Note: the PDK is modified. The flow below ran on ASAP7 with modified .lib files, in which the cells' delays, pin capacitances and power were randomly rescaled. The results are therefore not those of the original ASAP7. The other PDK files (.lef, .gds, wire RC) are unchanged.

--- config.mk ---
export PLATFORM = asap7
export DESIGN_NAME = dlock_entry_framer
export DESIGN_NICKNAME = d
export VERILOG_FILES = /design/src/rtl/dlock_pkg.sv /design/src/rtl/key_debounce.sv /design/src/rtl/dlock_entry_framer.sv
export SDC_FILE = /design/constraint.sdc
export NUM_CORES = 1
export LEC_CHECK = 0
export ABC_AREA = 1
export BUFFER_PORTS_ARGS = -buffer_cell BUFx4_ASAP7_75t_R
export CAP_MARGIN = 5
export CELL_PAD_IN_SITES_DETAIL_PLACEMENT = 0
export CELL_PAD_IN_SITES_GLOBAL_PLACEMENT = 1
export CORE_MARGIN = 0.75
export CORE_UTILIZATION = 48
export CORNER = TC
export DETAILED_ROUTE_END_ITERATION = 10
export GPL_ROUTABILITY_DRIVEN = 0
export HOLD_SLACK_MARGIN = 6.0
export PLACE_DENSITY = 0.81
export SETUP_SLACK_MARGIN = 50.0
export SYNTH_ARGS = -nofsm -noshare
export SYNTH_HDL_FRONTEND = slang
export SYNTH_SLANG_ARGS = --single-unit
export TC_NLDM_LIB_FILES = /design/modified/asap7sc7p5t_AO_RVT_TT_nldm_211120.lib /design/modified/asap7sc7p5t_INVBUF_RVT_TT_nldm_220122.lib /design/modified/asap7sc7p5t_OA_RVT_TT_nldm_211120.lib /design/modified/asap7sc7p5t_SIMPLE_RVT_TT_nldm_211120.lib /design/modified/asap7sc7p5t_SEQ_RVT_TT_nldm_220123.lib
--- constraint.sdc ---
# times in ps, capacitances in fF
create_clock -name clk -period 220 [get_ports clk]
set_input_delay 11 -clock clk [delete_from_list [all_inputs] [get_ports clk]]
set_output_delay 11 -clock clk [all_outputs]
set_load 1 [all_outputs]
--- src/rtl/dlock_pkg.sv ---
// dlock_pkg: state encoding and code length shared by the entry framer and the serial lock
package dlock_pkg;

    localparam int DLOCK_CODE_LEN = 6;

    typedef enum logic [1:0] {
        IDLE = 2'd0,
        CLR  = 2'd1,
        SEND = 2'd2,
        DONE = 2'd3
    } dlock_state_e;

endpackage

--- src/rtl/key_debounce.sv ---
// key_debounce: 2-flop synchroniser plus saturating stable-high counter; emits one press pulse per high period
module key_debounce #(
    parameter int DEBOUNCE_CYC = 4
) (
    input  logic clk,
    input  logic clear,
    input  logic key,
    output logic press
);
    localparam int CW = $clog2(DEBOUNCE_CYC + 1);

    logic          sync1_q, sync2_q;
    logic          press_q, press_d;
    logic [CW-1:0] cnt_q, cnt_d;

    // Saturating at DEBOUNCE_CYC is what limits a long hold to a single pulse
    always_comb begin
        cnt_d   = !sync2_q ? '0 : (cnt_q == CW'(DEBOUNCE_CYC)) ? cnt_q : cnt_q + 1'b1;
        press_d = sync2_q && cnt_q == CW'(DEBOUNCE_CYC - 1);
    end

    always_ff @(posedge clk or negedge clear) begin
        if (!clear) begin
            sync1_q <= 1'b0;
            sync2_q <= 1'b0;
            cnt_q   <= '0;
            press_q <= 1'b0;
        end else begin
            sync1_q <= key;
            sync2_q <= sync1_q;
            cnt_q   <= cnt_d;
            press_q <= press_d;
        end
    end

    assign press = press_q;

endmodule

--- src/rtl/dlock_entry_framer.sv ---
// dlock_entry_framer: debounced two-key code entry, framed as a clear pulse plus an MSB-first serial burst.
// Optional partial-entry timeout enabled by defining DLOCK_ENTRY_TIMEOUT_EN.
module dlock_entry_framer import dlock_pkg::*; #(
    parameter int CODE_LEN     = DLOCK_CODE_LEN,
    parameter int DEBOUNCE_CYC = 4,
    parameter int TIMEOUT_CYC  = 255
) (
    input  logic                          clk,
    input  logic                          clear,
    input  logic                          key0,
    input  logic                          key1,
    output logic                          b_out,
    output logic                          dl_clear,
    output logic                          busy,
    output logic [$clog2(CODE_LEN+1)-1:0] digits
);
    localparam int DW = $clog2(CODE_LEN + 1);
    localparam int SW = $clog2(CODE_LEN);

    if (CODE_LEN < 2 || DEBOUNCE_CYC < 2 || TIMEOUT_CYC < 1) begin : g_bad_params
        $error("dlock_entry_framer: illegal parameter values");
    end

    logic press0, press1, accept;

    key_debounce #(.DEBOUNCE_CYC(DEBOUNCE_CYC)) u_key0 (
        .clk   (clk),
        .clear (clear),
        .key   (key0),
        .press (press0)
    );

    key_debounce #(.DEBOUNCE_CYC(DEBOUNCE_CYC)) u_key1 (
        .clk   (clk),
        .clear (clear),
        .key   (key1),
        .press (press1)
    );

    dlock_state_e        state_q, state_d;
    logic [CODE_LEN-1:0] shift_q, shift_d;
    logic [DW-1:0]       digits_q, digits_d;
    logic [SW-1:0]       sel_q, sel_d;
    logic                b_out_q, b_out_d;
    logic                dl_clear_q, dl_clear_d;
    logic                busy_q, busy_d;
    logic                expire;

    // Coincident pulses are ambiguous, so only exactly one key counts
    assign accept = state_q == IDLE && (press0 ^ press1);

`ifdef DLOCK_ENTRY_TIMEOUT_EN
    localparam int TW = $clog2(TIMEOUT_CYC + 1);

    logic [TW-1:0] idle_q, idle_d;

    always_comb begin
        expire = state_q == IDLE && digits_q != '0 && !accept && idle_q == TW'(TIMEOUT_CYC - 1);
        idle_d = (state_q == IDLE && digits_q != '0 && !accept && !expire) ? idle_q + 1'b1 : '0;
    end

    always_ff @(posedge clk or negedge clear) begin
        if (!clear) idle_q <= '0;
        else        idle_q <= idle_d;
    end
`else
    assign expire = 1'b0;
`endif

    always_comb begin
        state_d  = state_q;
        shift_d  = shift_q;
        digits_d = digits_q;
        sel_d    = sel_q;
        case (state_q)
            IDLE: begin
                if (expire) begin
                    shift_d  = '0;
                    digits_d = '0;
                end else if (accept) begin
                    shift_d  = {shift_q[CODE_LEN-2:0], press1};
                    digits_d = digits_q + 1'b1;
                    if (digits_q == DW'(CODE_LEN - 1)) state_d = CLR;
                end
            end
            CLR: begin
                state_d = SEND;
                sel_d   = '0;
            end
            SEND: begin
                shift_d = shift_q << 1;
                sel_d   = sel_q + 1'b1;
                if (sel_q == SW'(CODE_LEN - 1)) state_d = DONE;
            end
            DONE: begin
                state_d  = IDLE;
                shift_d  = '0;
                digits_d = '0;
            end
        endcase
        // Outputs are registered from the next state; the MSB of shift_d is the bit for that SEND cycle
        b_out_d    = state_d == SEND && shift_d[CODE_LEN-1];
        dl_clear_d = state_d != CLR;
        busy_d     = state_d == CLR || state_d == SEND;
    end

    always_ff @(posedge clk or negedge clear) begin
        if (!clear) begin
            state_q    <= IDLE;
            shift_q    <= '0;
            digits_q   <= '0;
            sel_q      <= '0;
            b_out_q    <= 1'b0;
            dl_clear_q <= 1'b0;
            busy_q     <= 1'b0;
        end else begin
            state_q    <= state_d;
            shift_q    <= shift_d;
            digits_q   <= digits_d;
            sel_q      <= sel_d;
            b_out_q    <= b_out_d;
            dl_clear_q <= dl_clear_d;
            busy_q     <= busy_d;
        end
    end

    assign b_out    = b_out_q;
    assign dl_clear = dl_clear_q;
    assign busy     = busy_q;
    assign digits   = digits_q;

endmodule

--- asap7_excerpts/config.mk ---
# Excerpt of asap7/config.mk
# The design's config.mk overrides what is set with ?=.
export DONT_USE_CELLS          = *x1p*_ASAP7* *xp*_ASAP7*
export DONT_USE_CELLS          += SDF* ICG*
export PLACE_DENSITY ?= 0.60
export MIN_ROUTING_LAYER       ?= M2
export MIN_CLK_ROUTING_LAYER   ?= M4
export MAX_ROUTING_LAYER       ?= M7
--- asap7_excerpts/tech.lef ---
# Excerpt of asap7/lef/asap7_tech_1x_201209.lef
LAYER M2
  TYPE ROUTING ;
  DIRECTION HORIZONTAL ;
  WIDTH 0.018 ;
  PITCH 0.045 0.036 ;
END M2
LAYER M3
  TYPE ROUTING ;
  DIRECTION VERTICAL ;
  PITCH 0.036 ;
  WIDTH 0.018 ;
END M3
LAYER M4
  TYPE ROUTING ;
  DIRECTION HORIZONTAL ;
  PITCH 0.048 ;
  WIDTH 0.024 ;
END M4
LAYER M5
  TYPE ROUTING ;
  DIRECTION VERTICAL ;
  PITCH 0.048 ;
  WIDTH 0.024 ;
END M5
LAYER M6
  TYPE ROUTING ;
  DIRECTION HORIZONTAL ;
  PITCH 0.064 ;
  WIDTH 0.032 ;
END M6
LAYER M7
  TYPE ROUTING ;
  DIRECTION VERTICAL ;
  PITCH 0.064 ;
  WIDTH 0.032 ;
  TYPE ROUTING ;
  DIRECTION VERTICAL ;
END M7
# Excerpt of asap7/lef/asap7sc7p5t_28_R_1x_220121a.lef
SITE asap7sc7p5t
  CLASS CORE ;
  SIZE 0.054 BY 0.270 ;
END asap7sc7p5t
--- asap7_excerpts/setRC.tcl ---
# Excerpt of asap7/setRC.tcl
# kohm/um and fF/um, for estimates until the routed wires are extracted.
set_layer_rc -layer M2 -resistance 4.62311E-02 -capacitance 1.84542E-01
set_layer_rc -layer M3 -resistance 3.63251E-02 -capacitance 1.53955E-01
set_layer_rc -layer M4 -resistance 2.03083E-02 -capacitance 1.89434E-01
set_layer_rc -layer M5 -resistance 1.93005E-02 -capacitance 1.71593E-01
set_layer_rc -layer M6 -resistance 1.18619E-02 -capacitance 1.76146E-01
set_layer_rc -layer M7 -resistance 1.25311E-02 -capacitance 1.47030E-01
set_wire_rc -signal -resistance 3.23151E-02 -capacitance 1.73323E-01
set_wire_rc -clock -resistance 5.13971E-02 -capacitance 1.44549E-01
--- asap7_excerpts/modified/cells.lib ---
/* modified .lib: these are not the original PDK's values */
/* An excerpt, not the whole library; the values are the modified ones that the flow read. It holds,
   for a selection of cell families, the type with the most total area after synthesis of run 1. It
   also covers part of the worst setup path after synthesis of run 1. Some of that path's arcs have
   their delay table, with only the index points near the path's slews and loads. Of an arc's
   conditions, only those that set its delay on the path are kept. Further tables are examples, with
   their first few index points only. Units and nominal conditions, the same in each file, are given
   once. Other cells, attributes and tables are omitted. */
/* /design/modified/asap7sc7p5t_AO_RVT_TT_nldm_211120.lib (modified) */
library (asap7sc7p5t_AO_RVT_TT_nldm_211120) {
  delay_model : table_lookup;
  capacitive_load_unit (1,ff);
  leakage_power_unit : "1pW";
  time_unit : "1ps";
  voltage_unit : "1V";
  input_threshold_pct_fall : 50;
  input_threshold_pct_rise : 50;
  nom_voltage : 0.7;
  output_threshold_pct_fall : 50;
  output_threshold_pct_rise : 50;
  slew_lower_threshold_pct_fall : 10;
  slew_lower_threshold_pct_rise : 10;
  slew_upper_threshold_pct_fall : 90;
  slew_upper_threshold_pct_rise : 90;
  lu_table_template (delay_template_7x7_x1) {
    variable_1 : input_net_transition;
    variable_2 : total_output_net_capacitance;
  }
  power_lut_template (power_template_7x7_x1) {
    variable_1 : input_transition_time;
    variable_2 : total_output_net_capacitance;
  }
  cell (AOI21x1_ASAP7_75t_R) {
    area : 0.11664;
    pin (Y) {
      direction : output;
      function : "(!A1 * !B) + (!A2 * !B)";
      max_capacitance : 23.04;
      timing () {
        related_pin : "A2";
        timing_sense : negative_unate;
        timing_type : combinational;
        cell_rise (delay_template_7x7_x1) {
          index_1 ("20, 40, 80");
          index_2 ("1.44, 2.88, 5.76");
          values ( \
            "15.6244, 20.7637, 30.9352", \
            "19.4341, 25.3333, 35.7819", \
            "24.8578, 32.2562, 44.5567" \
          );
        }
      }
    }
    pin (A1) {
      direction : input;
      capacitance : 1.02352;
    }
    pin (A2) {
      direction : input;
      capacitance : 0.886226;
    }
    pin (B) {
      direction : input;
      capacitance : 1.04362;
    }
  }
  cell (AOI22x1_ASAP7_75t_R) {
    area : 0.1458;
    leakage_power () {
      value : 292.728;
    }
    pin (Y) {
      direction : output;
      function : "(!A1 * !B1) + (!A1 * !B2) + (!A2 * !B1) + (!A2 * !B2)";
      max_capacitance : 46.08;
      timing () {
        related_pin : "B1";
        timing_sense : negative_unate;
        timing_type : combinational;
        when : "(!A1 * !A2 * B2)";
        cell_fall (delay_template_7x7_x1) {
          index_1 ("40, 80");
          index_2 ("1.44, 2.88, 5.76");
          values ( \
            "16.8256, 21.3217, 29.3219", \
            "21.6876, 27.1341, 36.5958" \
          );
        }
      }
      internal_power () {
        related_pin : "B2";
        when : "(!A1 * !A2 * B1)";
        rise_power (power_template_7x7_x1) {
          index_1 ("5, 10, 20");
          index_2 ("0.72, 1.44, 2.88");
          values ( \
            "0.326543, 0.329624, 0.332389", \
            "0.32026, 0.324073, 0.328084", \
            "0.314731, 0.317921, 0.322003" \
          );
        }
      }
    }
    pin (A1) {
      direction : input;
      capacitance : 0.98555;
    }
    pin (A2) {
      direction : input;
      capacitance : 1.10903;
    }
    pin (B1) {
      direction : input;
      capacitance : 0.899259;
    }
    pin (B2) {
      direction : input;
      capacitance : 1.03164;
    }
  }
}
/* /design/modified/asap7sc7p5t_INVBUF_RVT_TT_nldm_220122.lib (modified) */
library (asap7sc7p5t_INVBUF_RVT_TT_nldm_211120) {
  lu_table_template (delay_template_7x7_x1) {
    variable_1 : input_net_transition;
    variable_2 : total_output_net_capacitance;
  }
  power_lut_template (power_template_7x7_x1) {
    variable_1 : input_transition_time;
    variable_2 : total_output_net_capacitance;
  }
  cell (INVx1_ASAP7_75t_R) {
    area : 0.04374;
    leakage_power () {
      value : 69.0644;
    }
    pin (Y) {
      direction : output;
      function : "!A";
      max_capacitance : 46.08;
      internal_power () {
        related_pin : "A";
        rise_power (power_template_7x7_x1) {
          index_1 ("5, 10");
          index_2 ("0.72, 1.44, 2.88");
          values ( \
            "0.065651, 0.0673688, 0.0685292", \
            "0.062768, 0.0643885, 0.0648848" \
          );
        }
      }
    }
    pin (A) {
      direction : input;
      capacitance : 0.781109;
    }
  }
  cell (INVx3_ASAP7_75t_R) {
    area : 0.0729;
    pin (Y) {
      direction : output;
      function : "!A";
      max_capacitance : 92.16;
      timing () {
        related_pin : "A";
        timing_sense : negative_unate;
        timing_type : combinational;
        cell_rise (delay_template_7x7_x1) {
          index_1 ("20, 40");
          index_2 ("1.44, 2.88, 5.76");
          values ( \
            "9.35658, 12.1087, 16.4073", \
            "12.4523, 16.3992, 22.2762" \
          );
        }
      }
    }
    pin (A) {
      direction : input;
      capacitance : 2.22624;
    }
  }
}
/* /design/modified/asap7sc7p5t_OA_RVT_TT_nldm_211120.lib (modified) */
library (asap7sc7p5t_OA_RVT_TT_nldm_211120) {
  lu_table_template (delay_template_7x7_x1) {
    variable_1 : input_net_transition;
    variable_2 : total_output_net_capacitance;
  }
  cell (OA21x2_ASAP7_75t_R) {
    area : 0.10206;
    leakage_power () {
      value : 151.149;
    }
    pin (Y) {
      direction : output;
      function : "(A1 * B) + (A2 * B)";
      max_capacitance : 92.16;
      timing () {
        related_pin : "A1";
        timing_sense : positive_unate;
        timing_type : combinational;
        cell_rise (delay_template_7x7_x1) {
          index_1 ("5, 10, 20");
          index_2 ("1.44, 2.88, 5.76");
          values ( \
            "28.1868, 33.115, 41.6688", \
            "30.2191, 35.144, 43.6872", \
            "34.6428, 39.4929, 48.0511" \
          );
        }
      }
    }
    pin (A1) {
      direction : input;
      capacitance : 0.660074;
    }
    pin (A2) {
      direction : input;
      capacitance : 0.69602;
    }
    pin (B) {
      direction : input;
      capacitance : 0.681458;
    }
  }
}
/* /design/modified/asap7sc7p5t_SIMPLE_RVT_TT_nldm_211120.lib (modified) */
library (asap7sc7p5t_SIMPLE_RVT_TT_nldm_211120) {
  lu_table_template (delay_template_7x7_x1) {
    variable_1 : input_net_transition;
    variable_2 : total_output_net_capacitance;
  }
  cell (AND2x2_ASAP7_75t_R) {
    area : 0.08748;
    leakage_power () {
      value : 218.688;
    }
    pin (Y) {
      direction : output;
      function : "(A * B)";
      max_capacitance : 92.16;
    }
    pin (A) {
      direction : input;
      capacitance : 0.497826;
    }
    pin (B) {
      direction : input;
      capacitance : 0.542112;
    }
  }
  cell (AND2x4_ASAP7_75t_R) {
    area : 0.1458;
    pin (Y) {
      direction : output;
      function : "(A * B)";
      max_capacitance : 184.32;
      timing () {
        related_pin : "B";
        timing_sense : positive_unate;
        timing_type : combinational;
        cell_rise (delay_template_7x7_x1) {
          index_1 ("10, 20");
          index_2 ("2.88, 5.76");
          values ( \
            "14.5288, 17.1066", \
            "16.8315, 19.4027" \
          );
        }
      }
    }
    pin (A) {
      direction : input;
      capacitance : 1.0535;
    }
    pin (B) {
      direction : input;
      capacitance : 1.01601;
    }
  }
  cell (NAND2x1_ASAP7_75t_R) {
    area : 0.08748;
    leakage_power () {
      value : 89.4108;
    }
    pin (Y) {
      direction : output;
      function : "(!A) + (!B)";
      max_capacitance : 46.08;
      timing () {
        related_pin : "A";
        timing_sense : negative_unate;
        timing_type : combinational;
        cell_rise (delay_template_7x7_x1) {
          index_1 ("5, 10");
          index_2 ("0.72, 1.44");
          values ( \
            "12.1412, 15.6093", \
            "14.1482, 17.7302" \
          );
        }
      }
    }
    pin (A) {
      direction : input;
      capacitance : 1.28724;
    }
    pin (B) {
      direction : input;
      capacitance : 1.28743;
    }
  }
  cell (NOR2x1_ASAP7_75t_R) {
    area : 0.08748;
    leakage_power () {
      value : 88.6278;
    }
    pin (Y) {
      direction : output;
      function : "(!A * !B)";
      max_capacitance : 46.08;
      timing () {
        related_pin : "A";
        timing_sense : negative_unate;
        timing_type : combinational;
        cell_rise (delay_template_7x7_x1) {
          index_1 ("5, 10, 20");
          index_2 ("0.72, 1.44, 2.88");
          values ( \
            "12.8197, 16.695, 24.3296", \
            "14.8966, 18.8025, 26.4767", \
            "18.1941, 22.5404, 30.2558" \
          );
        }
      }
    }
    pin (A) {
      direction : input;
      capacitance : 1.08147;
    }
    pin (B) {
      direction : input;
      capacitance : 1.09855;
    }
  }
  cell (TIEHIx1_ASAP7_75t_R) {
    area : 0.04374;
    leakage_power () {
      value : 0.771613;
    }
    pin (H) {
      direction : output;
      function : "1";
    }
  }
  cell (XOR2x1_ASAP7_75t_R) {
    area : 0.17496;
    leakage_power () {
      value : 371.314;
    }
    pin (Y) {
      direction : output;
      function : "(A * !B) + (!A * B)";
      max_capacitance : 46.08;
      timing () {
        related_pin : "B";
        timing_sense : positive_unate;
        timing_type : combinational;
        when : "!A";
        cell_fall (delay_template_7x7_x1) {
          index_1 ("20, 40");
          index_2 ("2.88, 5.76");
          values ( \
            "30.1271, 35.3416", \
            "35.6994, 40.9856" \
          );
        }
      }
    }
    pin (A) {
      direction : input;
      capacitance : 1.68609;
    }
    pin (B) {
      direction : input;
      capacitance : 1.69006;
    }
  }
}
/* /design/modified/asap7sc7p5t_SEQ_RVT_TT_nldm_220123.lib (modified) */
library (asap7sc7p5t_SEQ_RVT_TT_nldm_220123) {
  lu_table_template (delay_template_7x7) {
    variable_1 : input_net_transition;
    variable_2 : total_output_net_capacitance;
  }
  power_lut_template (passive_power_template_7x1) {
    variable_1 : input_transition_time;
  }
  cell (DFFASRHQNx1_ASAP7_75t_R) {
    area : 0.37908;
    leakage_power () {
      value : 412.634;
    }
    pin (QN) {
      direction : output;
      function : "IQN";
      max_capacitance : 46.08;
      timing () {
        related_pin : "CLK";
        timing_sense : non_unate;
        timing_type : rising_edge;
        cell_fall (delay_template_7x7) {
          index_1 ("5, 10, 20");
          index_2 ("2.88, 5.76");
          values ( \
            "51.7564, 62.0969", \
            "53.088, 63.4284", \
            "55.6758, 66.018" \
          );
        }
      }
    }
    pin (CLK) {
      direction : input;
      capacitance : 0.495302;
      internal_power () {
        when : "(!D * !RESETN * !SETN * !QN)";
        rise_power (passive_power_template_7x1) {
          index_1 ("5, 10, 20");
          values ( \
            "0.18958, 0.187517, 0.184052" \
          );
        }
      }
    }
    pin (D) {
      direction : input;
      capacitance : 0.600997;
    }
    pin (RESETN) {
      direction : input;
      capacitance : 0.791575;
    }
    pin (SETN) {
      direction : input;
      capacitance : 1.15501;
    }
    ff (IQN,IQNN) {
      clear : "!SETN";
      clocked_on : "CLK";
      next_state : "!D";
      preset : "!RESETN";
    }
  }
}
Results with the modified .lib:
=== Word level (Yosys, flattened, before mapping) ===
Cells that the tools add are included.

* Word-level logic and storage cells: 60
* Input bits: 4
* Output and inout port bits: 6
* Bits in registers: 29

* Muxes and demuxes: 13
* Bitwise gates (word level): 1
* Eq/ne operators: 15
* Add/subtract/negate cells: 4
* Reduce and logical (&&, ||, !) cells: 11

{| class="wikitable"
|+ Operators with widths
! kind !! count
|-
| 6-bit case mux with 3 select lines || 1
|-
| 3-bit 2-to-1 mux || 5
|-
| 3-bit by 1-bit adder with 3-bit output (second input constant) || 4
|-
| 3-bit == test (second input constant) || 4
|-
| 3-bit case mux with 2 select lines || 2
|-
| 2-bit case mux with 4 select lines || 1
|-
| 2-bit == test (second input constant) || 3
|-
| 3-bit by 2-bit == test with 1-bit output (second input constant) || 2
|-
| 2-bit 2-to-1 mux || 3
|-
| 6-bit 2-to-1 mux || 1
|-
| 2-bit != test (second input constant) || 3
|-
| 2-bit by 1-bit == test with 1-bit output (second input constant) || 2
|-
| 1-bit logical AND || 4
|-
| 2-bit AND reduction || 2
|-
| 2-bit nonzero test || 2
|-
| 3-bit nonzero test || 1
|-
| 2-bit zero test || 1
|-
| 2-bit by 1-bit != test with 1-bit output (second input constant) || 1
|-
| 1-bit logical OR || 1
|-
| 1-bit bitwise XOR || 1
|}

=== Logic depth before layout (Yosys ltp) ===
Gate-level depths: netlist of run 1.

* Depth in word-level cells: 6
* Gate-level depth with buffers: 6
* Mapped depth without buffers: 6

=== Cells and area by module ===
Synthesis of run 1 repeated with hierarchy kept, for this count alone.

* Cells, all modules: 130
* Area, all modules: 19.581 µm²

{| class="wikitable"
|+ Modules (own cells, without submodules)
! module !! instances !! cells an instance !! seq. area each (µm²) !! area each (µm²)
|-
| dlock_entry_framer || 1 || 88 || 6.444 || 12.378
|-
| key_debounce || 2 || 21 || 2.274 || 3.601
|}

=== Least setup slack after synthesis of run 1 ===
OpenSTA, ideal clock, no wires.

* Kind: reg2reg
* Start point: register u_key1.press_q, in the netlist u_key1.press
* End point: register b_out_q, in the netlist b_out
* Data required time: 206.0 ps
* Setup slack: 44.4 ps
* Cell stages (with the launch flop): 6
* Setup time: 14.0 ps
* Data arrival time: 161.6 ps
* Clock period less this slack: 175.6 ps
* Path buffers: 0
* Path through: DFFASRHQNx1 XOR2x1 AOI21x1 AOI22x1 INVx3 AND2x4

* Elaborated cells between the ends (all ways): 8
* Classes of those cells: eq/ne: 1; mux: 4; bitwise: 1; reduce/logical: 2

{| class="wikitable"
|+ RTL lines
! what !! RTL line !! source
|-
| start: declaration || key_debounce.sv:13 || <nowiki>logic press_q, press_d;</nowiki>
|-
| start signal: assignment || key_debounce.sv:32 || <nowiki>press_q <= press_d;</nowiki>
|-
| 1-bit bitwise XOR || dlock_entry_framer.sv:50 || <nowiki>assign accept = state_q == IDLE && (press0 ^ press1);</nowiki>
|-
| 1-bit logical AND || dlock_entry_framer.sv:50 ||
|-
| 6-bit 2-to-1 mux || dlock_entry_framer.sv:80 || <nowiki>end else if (accept) begin</nowiki>
|-
| 6-bit case mux with 3 select lines || dlock_entry_framer.sv:75 || <nowiki>case (state_q)</nowiki>
|-
| named net shift_d[5] || dlock_entry_framer.sv:41 || <nowiki>logic [CODE_LEN-1:0] shift_q, shift_d;</nowiki>
|-
| 1-bit logical AND || dlock_entry_framer.sv:102 || <nowiki>b_out_d = state_d == SEND && shift_d[CODE_LEN-1];</nowiki>
|-
| named net b_out_d || dlock_entry_framer.sv:44 || <nowiki>logic b_out_q, b_out_d;</nowiki>
|-
| end signal: assignment || dlock_entry_framer.sv:121 || <nowiki>b_out_q <= b_out_d;</nowiki>
|-
| end: declaration || dlock_entry_framer.sv:44 ||
|}

The timed path passes the listed nets, and every way through them passes these cells. The select of a mux whose other input is x is not followed.
A chain may end at the register's enable or synchronous reset.

=== Final worst setup path of run 1 ===
* Start point: register u_key1.press_q, in the netlist u_key1.press
* End point: register shift_q[4]

* Longest elaborated chain between the ends: 4

{| class="wikitable"
|+ Ends and longest elaborated chain
! what !! RTL line !! source
|-
| 1-bit bitwise XOR || dlock_entry_framer.sv:50 ||
|-
| 1-bit logical AND || dlock_entry_framer.sv:50 ||
|-
| 2-bit != test (no line) || -- ||
|-
| 2-bit AND reduction (no line) || -- ||
|-
| end signal: assignment || dlock_entry_framer.sv:118 || <nowiki>shift_q <= shift_d;</nowiki>
|-
| end: declaration || dlock_entry_framer.sv:41 ||
|}

Every way passes these cells.

=== Use of the excerpt's cells after synthesis of run 1 ===
{| class="wikitable"
|+ Instances and area
! cell type !! count !! total area (µm²)
|-
| DFFASRHQNx1 || 29 || 10.993
|-
| INVx1 || 38 || 1.662
|-
| AOI22x1 || 6 || 0.875
|-
| AND2x2 || 8 || 0.700
|-
| AOI21x1 || 6 || 0.700
|-
| OA21x2 || 4 || 0.408
|-
| NOR2x1 || 2 || 0.175
|-
| XOR2x1 || 1 || 0.175
|-
| AND2x4 || 1 || 0.146
|-
| INVx3 || 2 || 0.146
|-
| NAND2x1 || 1 || 0.087
|-
| TIEHIx1 || 1 || 0.044
|-
| other types (8) || 22 || 2.289
|-
| total || 121 || 18.400
|}

=== Worst setup path after synthesis of run 1, arc by arc ===
OpenSTA, ideal clock, no wires.

* Kind: reg2reg
* Launch clock arrival: 0.0 ps

{| class="wikitable"
|+ Arc by arc
! cell type !! arc !! edges !! input slew (ps) !! load (fF) !! arc delay (ps)
|-
| DFFASRHQNx1 || CLK -> QN || rise -> fall || 0.0 || 3.35 || 52.1
|-
| XOR2x1 || B -> Y || fall -> fall || 31.7 || 3.20 || 34.0
|-
| AOI21x1 || A2 -> Y || fall -> rise || 28.1 || 5.38 || 31.5
|-
| AOI22x1 || B1 -> Y || rise -> fall || 49.1 || 2.23 || 20.5
|-
| INVx3 || A -> Y || fall -> rise || 25.7 || 1.62 || 10.6
|-
| AND2x4 || B -> Y || rise -> rise || 11.6 || 0.60 || 12.8
|}

* Data arrival time: 161.6 ps
* Data required time: 206.0 ps
* Setup slack: 44.4 ps

Results with the modified .lib:
==> results of run 1 <==
==> critical path: stages, from the launching register on <==
cell	delay, ps
DFFASRHQNx1	59
XOR2x1	35
AOI21x1	22
BUFx3	22
AOI22x1	11
INVx1	10
==> flip-flops by register name, indices dropped and copies added, names as in the netlist <==
register	count
b_out	1
busy	1
digits	3
dl_clear	1
sel_q	3
shift_q	6
state_q	2
u_key0.cnt_q	3
u_key0.press	1
u_key0.sync1_q	1
u_key0.sync2_q	1
u_key1.cnt_q	3
u_key1.press	1
u_key1.sync1_q	1
u_key1.sync2_q	1
==> kinds of logic (layout without fill, tap and decap cells) <==
group / Yosys count / in the layout
xor gates and xnor gates: 3 / 3
buffers and inverters: 40 / 74
DFF: 29 / 29
other: 1 / 29
AOI/OAI and AO/OA: 25 / 25
and+or+nand+nor: 23 / 23
==> layout by cell type (no fill, tap or decap), types with 2 or more instances in the layout <==
master,count
AND2x2,8
BUFx3,9
INVx3,2
OA21x2,4
AND4x1,3
BUFx2,14
AND3x1,8
AOI21x1,6
BUFx4,9
OA211x2,2
DFFASRHQNx1,29
AOI22x1,6
TIEHIx1,29
AO21x1,5
NOR2x1,2
INVx1,38
==> metrics by stage <==
step                setup WS, ps  std cells  power (W)
global route                42.5        227   0.000430
finish                      46.8        227   0.000407
detailed placement          37.7        202   0.000307
CTS                         48.0        226   0.000409
floorplan                   44.8        149   0.000271
global placement            40.1        202   0.000304
==> area by class of cell <==
type	instances	share of cell area (%)
sequential	29	46.0
timing repair buffer	27	10.2
inverter	40	7.57
multi-input combinational	51	23.2
tie	29	5.31
tap	44	5.37
clock buffer	7	2.32
==> routing by layer <==
layer,global-route usage (%),vias up
M2,12.8,649
M4,2.37,13
M6,0,0
M7,0,-
M1,-,462
M3,14.3,48
M5,3.72,0
==> timing repair <==
item                                    CTS  global route
pin swaps                                 4             0
setup buffers                             9             1
hold buffers                              8             0
hold endpoints to repair                 31             0
endpoints found under the setup margin    9             7
==> final timing paths <==
path,start,end,slack [ps],cells after the start
worst min-delay path,clear,shift_q[2],18,3
worst max register to register,u_key1.press,shift_q[4],47,5
min in group clk,key0,u_key0.sync1_q,19,4
worst min register to register,u_key1.sync1_q,u_key1.sync2_q,38,1
max in group asynchronous,clear,digits[2],169,3
worst max-delay path,u_key1.press,shift_q[4],47,5
==> power by group through the flow <==
stage / sequential, W / clock, W / combinational (W)
floorplan: 0.000144 / 0 / 0.000127
detailed placement: 0.000147 / 0 / 0.000159
CTS: 0.000142 / 0.0000816 / 0.000185
global placement: 0.000146 / 0 / 0.000157
global route: 0.000144 / 0.0000876 / 0.000199
finish: 0.000142 / 0.0000800 / 0.000186
==> metrics, run 1 <==
setup violators final 0; clk sinks 29; H-tree Lvls 2; Worst Path Required 247 ps; setup_tns 0 ps; Core ar. 36.6 µm²; unrepaired setup endpoints after global routing yes; # port buffers 9; M2 Wirelength 93 µm; die width 7.69 µm; P_sw 0.000178 W; Compound-Gate Fraction of Synth Area 16.0%; switch share 43.8%; Worst Tran Pin Value 121 ps; CTS tree built; Clk pwr share 19.6%; Routed Antenna Nets 0; largest family of logic cells by synthesized area compound AO/OA/AOI/OAI gates; area post-placement 21.8 µm²; utilization after layout 65.4%; most common cell in the synthesized netlist INVx1; Worst-Skew Late Latency 42 ps; ys async rst share 100%; VDD IR max 5060 µV; PwrDens 17,000 nW/µm²; Post-Route Skew 3.15 ps; multi-input combinational cell area 5.55 µm²; minimum clock period 173 ps; Synth area leader DFFASRHQNx1; share of cells above drive strength 1 29.0%; GRT overflow 0; post-synthesis sequential area ratio 59.7%; Leak 25.5 nW; flop and latch count out of synthesis 29; routed len/inst 1.19 µm; final net count 187; first-pass GRT wire length 488 µm; critical path fanouts, max 5; period utilization 78.7%; Hold Vio Cnt, Final 0; Clock Pin Slew Worst Setup and Hold Paths 23 ps; simple-gate area share of the yosys netlist 11.5%; Total GRT Usage 6.78%; Hold Path Class in2async; Clock Tree Buf Depth 2; status finished clean; largest net degree at the start of global routing 30; crit end category flop; Yosys warning count 1; Rows 22; Via Count 1,172; Netlist cell types 20; M4 Routed Length 23 µm; Max Fclk 5770 MHz; die area 59.2 µm²; # fillers 194; Reg area 11.0 µm²; xor/xnor share of the synthesized area 2.69%; CTS resizes 0; Top Layer Used M5; vias in the first global route 1,229; Comb pwr share 45.6%; post-synthesis adder-cell area fraction 0%; total CTS buffers 5; share of Yosys cell area claimed by the top area cell type 59.7%; normalized max-slew margin 62.1%; Initial Util 50.3%; ANT cells 0; Avg Cell Area, Syn 0.152 µm²; Initial DRT Pass Iterations 2; critical path arrival 201 ps; top cells by count, synth INVx1 (38), DFFASRHQNx1 (29), AND2x2 (8), AND3x1 (8); Vias per Instance 5.16; io pins 10; DRT iter0 DRCs 26; Flop pwr share 34.8%; Worst Hold Slack 18.3 ps; kind of critical path reg2reg; Max-Cap Viols 0; dpl hpwl 185 µm; CTS root buffer BUFx2; crit start category flop; die span in y 7.69 µm; Area growth syn-to-layout 29.9%; # DRC 0; routed wl M3 143 µm; post-route cell area 23.9 µm²; P_int 0.000229 W; Slew Limit Fails 0; WL final 269 µm; cells after synthesis 121; prevailing post-synth register cell DFFASRHQNx1; ranking of synthesized cells by area DFFASRHQNx1 (60%), INVx1 (9.0%), AOI22x1 (4.8%), AND2x2 (3.8%), AND3x1 (3.8%); synthesized cell area 18.4 µm²
(Power assumes the default switching activity.)
==> run 2: changes to the inputs <==
--- a/config.mk
+++ b/config.mk
@@ -11,12 +11,12 @@
 export CELL_PAD_IN_SITES_DETAIL_PLACEMENT = 0
 export CELL_PAD_IN_SITES_GLOBAL_PLACEMENT = 1
 export CORE_MARGIN = 0.75
-export CORE_UTILIZATION = 48
+export CORE_UTILIZATION = 43
 export CORNER = TC
 export DETAILED_ROUTE_END_ITERATION = 10
 export GPL_ROUTABILITY_DRIVEN = 0
 export HOLD_SLACK_MARGIN = 6.0
-export PLACE_DENSITY = 0.81
+export PLACE_DENSITY = 0.77
 export SETUP_SLACK_MARGIN = 50.0
 export SYNTH_ARGS = -nofsm -noshare
 export SYNTH_HDL_FRONTEND = slang
==> constraint.sdc (replaced) <==
# times in ps, capacitances in fF
create_clock -name clk -period 159 [get_ports clk]
set_input_delay 7.95 -clock clk [delete_from_list [all_inputs] [get_ports clk]]
set_output_delay 7.95 -clock clk [all_outputs]
set_load 1 [all_outputs]
Results with the modified .lib:
==> run 2 against run 1 <==
  * The run now ends with setup timing unresolved
  * Worst hold slack worse by 1.9 ps
  * Critical endpoint is now digits[2]
  * Register-to-register slack worse by 57 ps
  * Non-clock buffer count is 12 higher
  * Global-route usage is 0.65 points lower
  * Sequential cell count stayed put
  * Sequential power is 41% higher
==> metrics, run 2 (synthesized netlist as in run 1, its figures left out) <==
first-pass GRT wire length 506 µm; Worst Path Required 187 ps; minimum clock period 169 ps; period utilization 106%; crit start category flop; Worst Tran Pin Value 113 ps; commonest non-fill, non-tap cell in the layout INVx1; io pins 10; setup violators final 9; failing checks setup timing; total CTS buffers 5; CP Buf/Inv Count 0; Max-Cap Viols 0; Total GRT Usage 6.13%; vias in the first global route 1,241; r2r setup slk -10 ps; reg2reg path depth 4; setup ws final -10.2 ps; GRT overflow 0; Hold Path Class in2reg; Vias per Instance 4.86; Hold Crit Endpoint u_key1.sync1_q; CTS root buffer BUFx2; Initial Util 43.5%; share of cells above drive strength 1 37.4%; routed len/inst 1.11 µm; PwrDens 24,000 nW/µm²; worst-path cell chain XOR2x1 -> AND3x1 -> XOR2x2 -> AND2x2; Max Fclk 5910 MHz; status finished with violations; Core ar. 42.3 µm²; die span in y 8.04 µm; Post-Route Skew 3.59 ps; Via Count 1,181; Area growth syn-to-layout 38.3%; most frequent cells in the layout INVx1 (33), DFFASRHQNx1 (29), TIEHIx1 (29), BUFx3 (20), BUFx2 (14); # DRC 0; clk sinks 29; Clock Tree Buf Depth 2; family with the most delay on the worst path XOR/XNOR gates; WL final 270 µm; H-tree Lvls 2; total power 0.000611 W; # port buffers 9; Initial DRT Pass Iterations 2; multi-input combinational cell area 5.66 µm²; max FFs per register 6; slowest cell delay on critical path 58 ps; Critical R2R Launch u_key1.press; critical path fanouts, max 5; Hold Crit Depth 4; critical path arrival 197 ps; Reg area 11.0 µm²; final net count 199; dpl hpwl 203 µm; Routed Antenna Nets 0; DRT iter0 DRCs 17; CTS tree built; Hold Vio Cnt, Final 0; RR Endpoint digits[2]; # fillers 233; Crit-path slowest cell DFFASRHQNx1; largest net degree at the start of global routing 30; ANT cells 0; Rows 24; Clock Pin Slew Worst Setup and Hold Paths 23 ps; die width 8.04 µm; Leak 30.3 nW; die area 64.7 µm²; Slew Limit Fails 0; largest register by flop count shift_q; Worst Hold Slack 16.4 ps; VDD IR max 3420 µV; HP Start key1; unrepaired setup endpoints after global routing yes; kind of critical path reg2reg; crit end category flop; normalized max-slew margin 64.7%; Worst-Skew Late Latency 42 ps
## run 2: worst max path at each step
| stage | from | end | depth (start not counted) | slack (ps) |
|---|---|---|---|---|
| 4_1_cts | u_key0.press | digits[0] | 5 | -9 |
| 2_1_floorplan | u_key0.press | b_out | 5 | -16 |
| 5_1_grt | u_key1.press | digits[0] | 5 | -17 |
| 3_3_place_gp | u_key1.press | digits[0] | 5 | -5 |
| 6_report | u_key1.press | digits[2] | 4 | -10 |
| 3_5_place_dp | u_key1.press | digits[0] | 5 | -8 |
## run 2: timing repair
| action | in CTS | in global routing |
|---|---|---|
| hold buffers | 8 | 0 |
| pin swaps | 8 | 1 |
| hold endpoints to repair | 31 | 0 |
| cloned | 0 | 0 |
| gates resized for setup | 15 | 0 |
| setup buffers | 11 | 0 |
| setup endpoints to repair | 30 | 31 |
## run 2: tightest hold or removal path: cells and delay by family
family | cells | cell delay [ps]
buffers and inverters | 4 | 62
## run 2: report_power, final
part | switching, W | internal (W)
sequential | 0.0000302 | 0.000170
clock | 0.0000707 | 0.0000409
combinational | 0.000162 | 0.000138
## run 2: final cells by class
cell class	instances	share of cell area, %
inverter	40	7.39
sequential	29	43.2
tap	48	5.50
timing repair buffer	39	14.5
multi-input combinational	51	22.2
tie	29	4.99
clock buffer	7	2.18
## run 2: routing by layer
layer	wire length (µm)	vias up	global-route usage [%]	share of wire, %
M1	-	485	-	-
M2	103	657	12.2	38
M3	144	29	12.7	53
M4	14	10	2.84	5.2
M5	8	0	2.33	3.0
M6	0	0	0	0
M7	0	-	0	0
## run 2: stage by stage
stage	setup slack (ps)	setup TNS (ps)	cell area, µm²	std cells	utilization (%)
floorplan	-15.9	-26.0	19.7	149	-
global placement	-4.94	-23.7	23.1	217	54.4
detailed placement	-7.94	-42.5	23.1	217	54.4
CTS	-9.43	-67.5	25.4	243	60.1
global route	-16.5	-133	25.4	243	60.1
finish	-10.2	-74.4	25.4	243	60.1
==> run 3: changes to the inputs <==
--- a/config.mk
+++ b/config.mk
@@ -10,7 +10,6 @@
 export CAP_MARGIN = 5
 export CELL_PAD_IN_SITES_DETAIL_PLACEMENT = 0
 export CELL_PAD_IN_SITES_GLOBAL_PLACEMENT = 1
-export CORE_MARGIN = 0.75
 export CORE_UTILIZATION = 43
 export CORNER = TC
 export DETAILED_ROUTE_END_ITERATION = 10
Results with the modified .lib:
==> run 3 against run 2 <==
  * Setup slack lost 2.6 ps
  * Clock-buffer cell count fell by 1
  * Sequential cell count did not move
  * Clock power up 44%
  * The run still ends with setup timing unresolved
  * First-iteration DRC count down 12%
  * Largest cell class unchanged
  * Routed wire length up 3.0%
  * Critical path type unchanged
==> metrics, run 3 (synthesized netlist as in run 1, its figures left out) <==
status finished with violations; failing checks setup timing; Vias per Instance 4.91; Comb pwr share 46.2%; io pins 10; P_sw 0.000275 W; routed len/inst 1.14 µm; Max-Cap Viols 0; Leak 31.9 nW; Flop pwr share 29.8%; CTS tree built; vias in the first global route 1,188; Cell Count, Final, Fillers Out 244; CP Buf/Inv Count 1; Hold Path Class in2reg; worst-path cell chain XOR2x1 -> AOI21x1 -> AOI22x1 -> INVx3 -> AND2x4; ANT cells 0; commonest non-fill, non-tap cell in the layout INVx1; clk sinks 29; kind of critical path reg2reg; most frequent cells in the layout INVx1 (34), DFFASRHQNx1 (29), TIEHIx1 (29), BUFx3 (22), BUFx2 (13); die area 72.9 µm²; die width 8.54 µm; Initial Util 45.7%; Slew Limit Fails 0; largest register by flop count shift_q; dpl hpwl 194 µm; Hold Vio Cnt, Final 0; Post-Route Skew 4.59 ps; Worst-Skew Late Latency 43 ps; Core ar. 40.2 µm²; crit start category flop; Crit-path slowest cell DFFASRHQNx1; setup ws final -12.8 ps; Via Count 1,198; share of cells above drive strength 1 37.9%; Clk pwr share 24.0%; Max Fclk 5820 MHz; CTS root buffer BUFx2; WL final 278 µm; Area growth syn-to-layout 40.8%; Total GRT Usage 5.42%; GRT overflow 0; switch share 41.1%; largest net degree at the start of global routing 30; slowest cell delay on critical path 59 ps; minimum clock period 172 ps; unrepaired setup endpoints after global routing yes; utilization after layout 64.4%; Inst Count DP 215; PwrDens 25,800 nW/µm²; # DRC 0; DRT iter0 DRCs 15; critical path fanouts, max 5; Clock Tree Buf Depth 2; Worst Hold Slack 13.3 ps; Initial DRT Pass Iterations 2; period utilization 108%; die span in y 8.54 µm; Worst Path Required 188 ps; normalized max-slew margin 64.5%; Rows 23; total CTS buffers 5; family with the most delay on the worst path flip-flops; crit end category flop; VDD IR max 8190 µV; max FFs per register 6; # port buffers 9; critical path arrival 200 ps; first-pass GRT wire length 478 µm; Routed Antenna Nets 0; setup violators final 10; P_int 0.000394 W; final net count 201; H-tree Lvls 2; Worst Tran Pin Value 114 ps; Clock Pin Slew Worst Setup and Hold Paths 28 ps
-- run 3: changes by cell type in the layout (fill, tap and decap cells not counted) --
cell	before	now
BUFx4f	5	4
INVx1	33	34
BUFx2	14	13
BUFx3	20	22
INVx2	5	6
BUFx24	0	1
-- run 3: final timing paths --
path / startpoint / end / slack, ps / cells after the start
min reg2reg: u_key1.sync1_q / u_key1.sync2_q / 38 / 1
min: key1 / u_key1.sync1_q / 13 / 4
max in group asynchronous: clear / u_key0.sync1_q / 116 / 3
max: u_key1.press / b_out / -13 / 5
max reg2reg: u_key1.press / b_out / -13 / 5
min in group asynchronous: clear / sel_q[1] / 18 / 3
-- run 3: power groups by stage --
stage | clock (W) | sequential [W] | combinational [W]
floorplan | 0 | 0.000201 | 0.000176
global placement | 0 | 0.000202 | 0.000258
detailed placement | 0 | 0.000204 | 0.000260
CTS | 0.000164 | 0.000200 | 0.000301
global route | 0.000167 | 0.000202 | 0.000327
finish | 0.000161 | 0.000200 | 0.000309
-- run 3: what timing repair did --
item / CTS / global route
setup buffers: 8 / 5
hold buffers: 8 / 0
gates resized for setup: 13 / 2
hold endpoints to repair: 31 / 0
pin swaps: 5 / 3
endpoints found under the setup margin: 29 / 31
-- run 3: final cells by class --
cell class	count	area, µm²
clock buffer	6	0.802
clock inverter	2	0.117
fill	212	14.3
inverter	40	1.87
multi-input combinational	51	5.66
sequential	29	11.0
tap	46	1.34
tie	29	1.27
timing repair buffer	41	3.86
-- run 3: per-layer routing --
layer | up-vias | routed length (µm) | global-route usage (%)
M7 | - | 0 | 0
M6 | 0 | 0 | 0
M5 | 0 | 8 | 2.67
M4 | 9 | 14 | 2.25
M3 | 23 | 151 | 11.4
M2 | 675 | 104 | 10.3
M1 | 491 | - | -
-- run 3: per-stage QoR --
| stage | setup WS [ps] | power (W) | TNS (ps) | area, µm² |
|---|---|---|---|---|
| 2_1_floorplan | -15.9 | 0.000377 | -26.0 | 19.7 |
| 4_1_cts | -12.5 | 0.000664 | -93.5 | 25.4 |
| 5_1_grt | -17.5 | 0.000696 | -171 | 25.9 |
| 3_3_place_gp | -6.74 | 0.000460 | -29.0 | 22.9 |
| 6_report | -12.8 | 0.000669 | -105 | 25.9 |
| 3_5_place_dp | -8.96 | 0.000465 | -48.6 | 22.9 |
-- run 3: worst reg2reg max path: stages, from the launching register on --
cell and delay [ps]:
DFFASRHQNx1 59, XOR2x1 35, AOI21x1 22, AOI22x1 18, INVx3 11, AND2x4 13
